`config.mk`:
```
export PLATFORM = asap7
export DESIGN_NAME = axi4_lite_master
export DESIGN_NICKNAME = d
export VERILOG_FILES = /design/src/rtl/axi4_lite_master.sv
export SDC_FILE = /design/constraint.sdc
export NUM_CORES = 1
export LEC_CHECK = 0
export BUFFER_PORTS_ARGS = -buffer_cell BUFx2_ASAP7_75t_R
export CORE_ASPECT_RATIO = 1.2
export CORE_MARGIN = 0.5
export CORE_UTILIZATION = 30
export CORNER = TC
export DETAILED_ROUTE_END_ITERATION = 7
export MAX_ROUTING_LAYER = M5
export SYNTH_ARGS = -nofsm -noshare
export SYNTH_HDL_FRONTEND = slang
export SYNTH_SLANG_ARGS = --single-unit
```
`constraint.sdc`:
```
# times in ps, capacitances in fF
create_clock -name axi_clk -period 1500 [get_ports axi_clk]
set_clock_uncertainty 5 [all_clocks]
set_input_delay 75 -clock axi_clk [delete_from_list [all_inputs] [get_ports axi_clk]]
set_output_delay 75 -clock axi_clk [all_outputs]
set_load 5 [all_outputs]
```
`src/rtl/axi4_lite_master.sv`:
```
// axi4_lite_master
// Single-outstanding AXI4-Lite initiator. A local command (write or read) is
// accepted while idle, turned into exactly one AXI transaction, and reported
// back as a one-cycle rsp_valid pulse carrying the response code and read data.
//
// Ports:
//   axi_clk, axi_rst          bus clock, asynchronous active-high reset
//   cmd_valid/cmd_ready       command handshake; cmd_wr selects write (1) / read (0)
//   cmd_addr/wdata/wstrb      command payload, captured on accept
//   rsp_valid/rsp_rdata/resp  completion pulse, read data (0 for writes), B/R resp
//   busy                      transaction in flight (= !cmd_ready)
//   stall                     sticky watchdog flag, cleared by the next accept
//   m_aw*/m_w*/m_b*/m_ar*/m_r* AXI4-Lite initiator channels
//
// state    | meaning
// ---------+---------------------------------------------------------------
// S_IDLE   | cmd_ready high, waiting for a command
// S_WR_REQ | AW and/or W still outstanding, each tracked by its own VALID
// S_WR_RESP| both write handshakes done, m_bready high, waiting for B
// S_RD_REQ | m_arvalid high, waiting for AR handshake
// S_RD_DATA| m_rready high, waiting for R
// S_DONE   | rsp_valid pulse cycle; cmd_ready returns on the next cycle
module axi4_lite_master #(
  parameter int ADDR_WIDTH     = 64,
  parameter int DATA_WIDTH     = 32,
  parameter int TIMEOUT_CYCLES = 1024
) (
  input  logic                    axi_clk,
  input  logic                    axi_rst,
  input  logic                    cmd_valid,
  output logic                    cmd_ready,
  input  logic                    cmd_wr,
  input  logic [ADDR_WIDTH-1:0]   cmd_addr,
  input  logic [DATA_WIDTH-1:0]   cmd_wdata,
  input  logic [DATA_WIDTH/8-1:0] cmd_wstrb,
  output logic                    rsp_valid,
  output logic [DATA_WIDTH-1:0]   rsp_rdata,
  output logic [1:0]              rsp_resp,
  output logic                    busy,
  output logic                    stall,
  output logic [ADDR_WIDTH-1:0]   m_awaddr,
  output logic [2:0]              m_awprot,
  output logic                    m_awvalid,
  input  logic                    m_awready,
  output logic [DATA_WIDTH-1:0]   m_wdata,
  output logic [DATA_WIDTH/8-1:0] m_wstrb,
  output logic                    m_wvalid,
  input  logic                    m_wready,
  input  logic [1:0]              m_bresp,
  input  logic                    m_bvalid,
  output logic                    m_bready,
  output logic [ADDR_WIDTH-1:0]   m_araddr,
  output logic [2:0]              m_arprot,
  output logic                    m_arvalid,
  input  logic                    m_arready,
  input  logic [DATA_WIDTH-1:0]   m_rdata,
  input  logic [1:0]              m_rresp,
  input  logic                    m_rvalid,
  output logic                    m_rready
);

  typedef enum logic [2:0] {
    S_IDLE,
    S_WR_REQ,
    S_WR_RESP,
    S_RD_REQ,
    S_RD_DATA,
    S_DONE
  } state_t;

  state_t      state;
  logic [31:0] wd_cnt;

  // Protection is fixed: unprivileged, secure, data access.
  assign m_awprot = 3'b000;
  assign m_arprot = 3'b000;

  always_ff @(posedge axi_clk or posedge axi_rst) begin
    if (axi_rst) begin
      state     <= S_IDLE;
      cmd_ready <= 1'b1;
      busy      <= 1'b0;
      stall     <= 1'b0;
      wd_cnt    <= '0;
      rsp_valid <= 1'b0;
      rsp_rdata <= '0;
      rsp_resp  <= 2'b00;
      m_awaddr  <= '0;
      m_awvalid <= 1'b0;
      m_wdata   <= '0;
      m_wstrb   <= '0;
      m_wvalid  <= 1'b0;
      m_bready  <= 1'b0;
      m_araddr  <= '0;
      m_arvalid <= 1'b0;
      m_rready  <= 1'b0;
    end else begin
      rsp_valid <= 1'b0;

      // Watchdog: down-counter loaded on accept; reaching zero while busy
      // sets stall. A load of zero (TIMEOUT_CYCLES = 0) never fires.
      if (busy && wd_cnt != 32'd0) begin
        wd_cnt <= wd_cnt - 32'd1;
        if (wd_cnt == 32'd1) stall <= 1'b1;
      end

      case (state)
        S_IDLE: begin
          if (cmd_valid) begin
            cmd_ready <= 1'b0;
            busy      <= 1'b1;
            stall     <= 1'b0;
            wd_cnt    <= 32'(TIMEOUT_CYCLES);
            if (cmd_wr) begin
              m_awaddr  <= cmd_addr;
              m_wdata   <= cmd_wdata;
              m_wstrb   <= cmd_wstrb;
              m_awvalid <= 1'b1;
              m_wvalid  <= 1'b1;
              state     <= S_WR_REQ;
            end else begin
              m_araddr  <= cmd_addr;
              m_arvalid <= 1'b1;
              state     <= S_RD_REQ;
            end
          end
        end

        S_WR_REQ: begin
          // Each VALID clears on its own handshake; the phase ends once
          // both are either already low or handshaking this cycle.
          if (m_awready) m_awvalid <= 1'b0;
          if (m_wready)  m_wvalid  <= 1'b0;
          if ((!m_awvalid || m_awready) && (!m_wvalid || m_wready)) begin
            m_bready <= 1'b1;
            state    <= S_WR_RESP;
          end
        end

        S_WR_RESP: begin
          if (m_bvalid) begin
            m_bready  <= 1'b0;
            rsp_valid <= 1'b1;
            rsp_resp  <= m_bresp;
            rsp_rdata <= '0;
            state     <= S_DONE;
          end
        end

        S_RD_REQ: begin
          if (m_arready) begin
            m_arvalid <= 1'b0;
            m_rready  <= 1'b1;
            state     <= S_RD_DATA;
          end
        end

        S_RD_DATA: begin
          if (m_rvalid) begin
            m_rready  <= 1'b0;
            rsp_valid <= 1'b1;
            rsp_rdata <= m_rdata;
            rsp_resp  <= m_rresp;
            state     <= S_DONE;
          end
        end

        S_DONE: begin
          cmd_ready <= 1'b1;
          busy      <= 1'b0;
          state     <= S_IDLE;
        end

        default: state <= S_IDLE;
      endcase
    end
  end

endmodule

```
==> metrics.txt, run 1 <==
maxcap violations 0; CP Launch Point state[1]$_DFFE_PP0P_; First-pass DRT Iterations 5; status completed; Hold WC Path Type primary input to register; crit path cell chain AND3x1, AND2x4, NAND2x1, BUFx6f, NAND2x1, OA21x2; Pins Over Slew Limit 0; die span in x about 22 um; CP startpoint kind register; # rows 94; vias in the first global route 11475; die area 595 sq um; WL final 3880 um; Worst path max stage delay between 90 and 100 ps; Post-DP Area 201 sq um; CTS Hold Bufs 0; setup violators final 0; Core Footprint 540 sq um; flop2flop setup slack around 1000 ps; Reg2Reg Depth 6; VDD IR-drop max about 2100 uV; Post-CTS Setup Bufs 0; slowest CP cell DFFASRHQNx1; data arrival time of the worst path 512 ps; GRT Total Usage 10.1%; Final Net Count 1818; ys async rst share 100%; CP Capture Type register; Yosys warning count 1; gpl congestion about 0.6; Worst-Margin Slew just under 300 ps; Setup TNS Final 0 ps; post-route ant nets 0; cell count after synthesis roughly 1100; Syn Area/Cell 0.147 sq um; initial DRC count 250; drt via density ~6.3; largest net degree at the start of global routing 117; #FFs+latches synth 242; fmax 2190 MHz; Hold Vio Cnt, Final 0; Area Overhead vs Synth 26.3%; # fillers between 2000 and 3000; delay-heaviest family, CP simple AND/OR/NAND/NOR gates; slew margin rel. about 8.5%; via count roughly 12000; Clock Latency Late Sink about 84 ps; DRC 0; first-pass GRT wire length 6000 um; Clk pwr share between 10% and 20%; ANT cells 0; sw power 416 uW; synth unique cells 40; maximum fanout along the worst path 85; PwrDens ~4900 mW/mm^2; LEAKAGE roughly 0.14 uW; Crit path buffers/inverters 1; fin area 207 sq um; Max Root-Sink Buffers 3; CP Capture Point m_araddr[54]$_DFFE_PP0P_; clock sink count 242; Worst EP required 1555 ps; top-level I/O count between 300 and 400; final core occ 38.4%; FF-to-FF End m_araddr[54]$_DFFE_PP0P_; Vert. Die Dim 26.6 um; Logic pwr share 51.8%; Seq pwr share 34.2%; total gr overflow 0; most frequent cell on the critical path NAND2x1; CTS tree done; area of the multi-input gates 56.5 sq um; CP Depth 6; final worst path period need 457 ps; H-tree levels 1; Worst-path clk slew 21 ps; register area 91.7 sq um; share of layout cells above drive strength 1 between 30% and 40%; Int Power 592 uW; Seq/Total Area, Yosys 55.9%; mapped cell area 164 sq um; switch share about two fifths; post-CTS sizing 0; TritonCTS buffer count 15; wire per inst just over 2 um; Root Driver BUFx8; RSZ-0062 raised after global routing no; reg2reg start state[1]$_DFFE_PP0P_; Final Cycle Share 30.5%; dpl hpwl approximately 2700 um; Port Buf Inserts 351; Initial Utilization a little over 30%; Primary FF master, synth DFFASRHQNx1; kind of critical path register to register
-- state kept, by name, summed over array words and instances (netlist names), 2 cells and up --
name,count
m_araddr,64
m_awaddr,64
m_wdata,32
m_wstrb,4
rsp_rdata,32
rsp_resp,2
state,3
wd_cnt,32
-- power groups by stage --
| stage | registers (uW) | logic (uW) | clock network [uW] |
|---|---|---|---|
| final | 345 | 522 | 141 |
| after global routing | 350 | 544 | 149 |
| after CTS | 346 | 526 | 144 |
| after detailed placement | 349 | 525 | 0 |
| after global placement | 349 | 522 | 0 |
| after floorplan | 344 | 411 | 0 |
-- area by class of cell --
class | count | area share (%)
clock buffers | 21 | 2.51
clock inverters | 2 | 0.310
well taps | 188 | 2.65
tie cells | 248 | 5.24
flip-flops and latches | 242 | 44.3
repair buffers | 360 | 12.8
multi-input cells | 574 | 27.3
inverters | 232 | 4.95
-- synth_stat cells (all sizes together), types with 3 or more instances --
cell type / number / area [sq um]
AND2: 27 / 2.42
AND3: 48 / 4.24
AND4: 9 / 0.977
AND5: 6 / 1.05
AO21: 152 / 13.3
AOI21: 15 / 1.75
AOI22: 3 / 0.437
BUF: 70 / 5.55
DFFASRHQN: 242 / 91.7
INV: 232 / 10.2
NAND2: 85 / 7.44
NAND3: 3 / 0.481
NOR2: 3 / 0.262
OA21: 169 / 17.2
OA211: 5 / 0.583
OAI21: 6 / 0.700
OR3: 9 / 0.787
OR4: 3 / 0.321
OR5: 7 / 0.889
XNOR2: 7 / 1.17
XOR2: 8 / 1.28
-- cells by family (layout without fill, tap and decap cells) --
logic type      after synthesis  in the layout  share of synthesized area (%)
compound gates              357            357                           21.3
xor+xnor                     15             15                           1.49
buf+inv                     302            615                           9.61
flops                       242            242                           55.9
other cells                   2            248                         0.0533
simple gates                202            202                           11.6
-- stage by stage --
step,power [uW],worst slack [ps],instances,hold slack (ps)
after floorplan,755,502,1366,51.0
after global placement,871,1094,1844,53.8
after detailed placement,874,1090,1844,53.2
after CTS,1020,1087,1867,4.79
after global routing,1040,1067,1867,2.03
final,1010,1043,1867,7.20
-- worst register-to-register path, stage delays in order, from the launching register on --
cell and delay, ps:
DFFASRHQNx1 94, AND3x1 50, AND2x4 58, NAND2x1 32, BUFx6f 35, NAND2x1 130
OA21x2 29
-- placed cells by master, fill, tap and decap left out, types with 6 or more instances in the layout --
| cell type | count |
|---|---|
| AND2x2 | 26 |
| AND3x1 | 45 |
| OAI21x1 | 6 |
| AOI21x1 | 15 |
| NAND2x1 | 85 |
| TIELOx1 | 6 |
| DFFASRHQNx1 | 242 |
| INVx1 | 227 |
| BUFx3 | 8 |
| BUFx2 | 353 |
| BUFx16f | 12 |
| XOR2x2 | 8 |
| OA21x2 | 169 |
| AO21x1 | 152 |
| TIEHIx1 | 242 |
| OR3x1 | 9 |
-- layer usage --
metal / GRT usage, % / wire [um]
M3: 16.1 / 1890
M7: - / 0
M4: 2.14 / 328
M6: - / 0
M5: 2.69 / 241
M2: 16.8 / 1410
-- worst min path at each step --
| stage | startpoint | depth (start not counted) | endpoint |
|---|---|---|---|
| floorplan | rsp_resp[0]$_DFFE_PP0P_ | 1 | rsp_resp[0]$_DFFE_PP0P_ |
| global placement | rsp_resp[0]$_DFFE_PP0P_ | 1 | rsp_resp[0]$_DFFE_PP0P_ |
| finish | cmd_wstrb[0] | 2 | m_wstrb[0]$_DFFE_PP0P_ |
| detailed placement | rsp_resp[0]$_DFFE_PP0P_ | 1 | rsp_resp[0]$_DFFE_PP0P_ |
| CTS | cmd_wstrb[0] | 2 | m_wstrb[0]$_DFFE_PP0P_ |
| global route | cmd_wdata[20] | 2 | m_wdata[20]$_DFFE_PP0P_ |
Power figures use the tool's default switching activity.
==> inputs of run 2 (changes only) <==
--- a/config.mk
+++ b/config.mk
@@ -5,6 +5,7 @@
 export SDC_FILE = /design/constraint.sdc
 export NUM_CORES = 1
 export LEC_CHECK = 0
+export ABC_AREA = 1
 export BUFFER_PORTS_ARGS = -buffer_cell BUFx2_ASAP7_75t_R
 export CORE_ASPECT_RATIO = 1.2
 export CORE_MARGIN = 0.5
==> constraint.sdc (replaced) <==
# times in ps, capacitances in fF
create_clock -name axi_clk -period 400 [get_ports axi_clk]
set_clock_uncertainty 5 [all_clocks]
set_input_delay 20 -clock axi_clk [delete_from_list [all_inputs] [get_ports axi_clk]]
set_output_delay 20 -clock axi_clk [all_outputs]
set_load 5 [all_outputs]
==> run 2 against run 1 <==
- total power increased to 4.5 times the previous value
- critical path depth increased by 3
- sequential share of layout area decreased by 8.5 points
- non-clock buffer count increased by 568
- critical endpoint is now wd_cnt[27]$_DFF_PP0_
- clock power increased to 3.9 times the previous value
- worst setup slack got worse by 1000 ps
- register-to-register slack got worse by 1000 ps
- global-route usage increased by 0.50 points
- sequential power increased to 4.2 times the previous value
- final cell count increased by 37%
==> metrics.txt, run 2 <==
initial DRC count 327; commonest cells after routing, fill and taps aside BUFx2 (901), INVx1 (242), NOR2x1 (242), DFFASRHQNx1 (242), TIEHIx1 (242); dpl hpwl approximately 2900 um; RSZ-0062 raised after global routing no; Setup TNS Final 0 ps; gpl congestion about 0.6; global route hottest layer M3; Worst EP required 457 ps; area leader, netlist DFFASRHQNx1; PwrDens 17800 mW/mm^2; grt M2 use 17.7%; fin area 256 sq um; GRT Total Usage 10.6%; maxcap violations 0; Final Total Pwr between 4000 and 5000 uW; ys async rst share 100%; synth unique cells 31; most frequent cell on the critical path NOR2x1; largest registers m_araddr (64), m_awaddr (64); Worst-Margin Slew 211 ps; VDD IR-drop max 8730 uV; #FFs+latches synth 242; largest net degree at the start of global routing 83; Initial Utilization 30.3%; status completed; GR Util M3 17.7%; Seq/Total Area, Yosys 53.8%; drt via density about 5.7; setup violators final 0; Port Buf Inserts about 350; Vert. Die Dim about 27 um; M3 wire len between 2000 and 2500 um; die area 618 sq um; Hold Vio Cnt, Final 0; die span in x 22.8 um; count leader, synth INVx1; TritonCTS buffer count 15; maximum fanout along the worst path 15; final worst path period need ~370 ps; Max Root-Sink Buffers 3; Syn Area/Cell roughly 0.14 sq um; wl on M2 1530 um; CP startpoint kind register; fmax 2680 MHz; WL final 4350 um; Final Net Count 2503; leading cell types by count after synthesis INVx1 (243), DFFASRHQNx1 (242), NOR2x1 (242); Hold Slack 1.98 ps; wire per inst 1.70 um; clock sink count 242; DRC 0; share of layout cells above drive strength 1 43.4%; kind of critical path register to register; # rows 96; synth top area cells DFFASRHQNx1 (54%), NOR2x1 (12%), AO21x1 (11%); top-area cell type share of the netlist area 53.8%; ANT cells 0; post-route ant nets 0; M4 wire length 381 um; slew margin rel. 34.2%; vias in the first global route 13470; Core Footprint 563 sq um; Worst path max stage delay 73 ps; CTS tree done; post-CTS sizing 0; cell count after synthesis 1231; crit path cell chain NAND2x1, NOR2x1, NAND2x2, NOR2x2, AOI21x1, BUFx6f, NAND3x1, AND2x2, NOR2x1; final core occ 45.5%; data arrival time of the worst path 430 ps; Pins Over Slew Limit 0; Final Cycle Share 93.3%; total gr overflow 0; most common cell after layout, fill and taps aside BUFx2; first-pass GRT wire length ~6600 um; top-level I/O count 358; Post-DP Area 210 sq um; via count 14482; Area Overhead vs Synth 50.2%; Yosys warning count 1; LEAKAGE 0.183 uW; Clock Latency Late Sink 88 ps; Primary FF master, synth DFFASRHQNx1; M4 GRT Util roughly 1.8%; Hold WC Path Type primary input to register; Worst-path clk slew between 15 and 20 ps; CP Capture Type register; First-pass DRT Iterations 3; Root Driver BUFx8; slowest CP cell DFFASRHQNx1; H-tree levels 1; mapped cell area around 170 sq um
run 2: changes by cell type after synthesis, sizes merged, moves of 12 or more:
| cell | change |
|---|---|
| AND3 | -34 |
| NOR2 | +241 |
| AOI21 | +14 |
| INV | +12 |
| AO21 | +72 |
| AND2 | +21 |
| OA21 | -157 |
| NAND2 | -13 |
run 2: metrics by stage:
stage	setup slack, ps	instances
detailed placement	31.6	1984
finish	26.9	2559
global placement	36.2	1984
CTS	24.8	2415
floorplan	66.2	1477
global route	11.7	2559
run 2: logic make-up after synthesis:
logic type | synth area share, %
buffers and inverters | 9.66
xor gates and xnor gates | 0.376
and+or+nand+nor | 20.6
AOI/OAI and AO/OA | 15.5
DFF | 53.8
other | 0.0513
run 2: layout make-up:
type	count	area (sq um)
Sequential cell	242	91.7
Inverter	244	10.8
Tap cell	192	5.60
Clock buffer	21	5.41
Timing Repair Buffer	928	69.0
Clock inverter	5	0.496
Fill cell	2690	307
Multi-Input combinational cell	679	62.3
Tie cell	248	10.8
run 2: worst paths after layout:
check                                      from                   endpoint  slack [ps]  cells after the start
max in group asynchronous               axi_rst   m_araddr[49]$_DFFE_PP0P_         246                      6
min reg2reg                     stall$_DFF_PP0_            stall$_DFF_PP0_          55                      1
max reg2reg                wd_cnt[13]$_DFF_PP0_       wd_cnt[27]$_DFF_PP0_          27                      9
min in group asynchronous               axi_rst       m_bready$_DFFE_PP0P_           4                      5
min                                 m_rdata[10]  rsp_rdata[10]$_DFFE_PP0P_           2                      5
max                        wd_cnt[13]$_DFF_PP0_       wd_cnt[27]$_DFF_PP0_          27                      9
run 2: routing by layer:
| metal | share of wire (%) | vias to the layer above |
|---|---|---|
| M2 | 35 | 7811 |
| M4 | 8.8 | 201 |
| M7 | 0 | - |
| M1 | - | 5713 |
| M5 | 4.0 | 0 |
| M6 | 0 | 0 |
| M3 | 52 | 757 |
run 2: repair_timing:
action	CTS	global route
hold buffers	405	144
setup buffers	0	0
setup endpoints to repair	0	0
endpoints found under the hold margin	296	76
run 2: where the power goes:
part / switching [uW] / internal, uW
clock: 263 / 289
combinational: 1480 / 1100
sequential: 276 / 1160
run 2: worst max-delay path, delay by kind of cell, from the launching register on:
family	cells	cell delay, ps
AND/OR/NAND/NOR	7	178
AO/OA/AOI/OAI	1	46
flip-flops	1	73
buffers and inverters	1	41
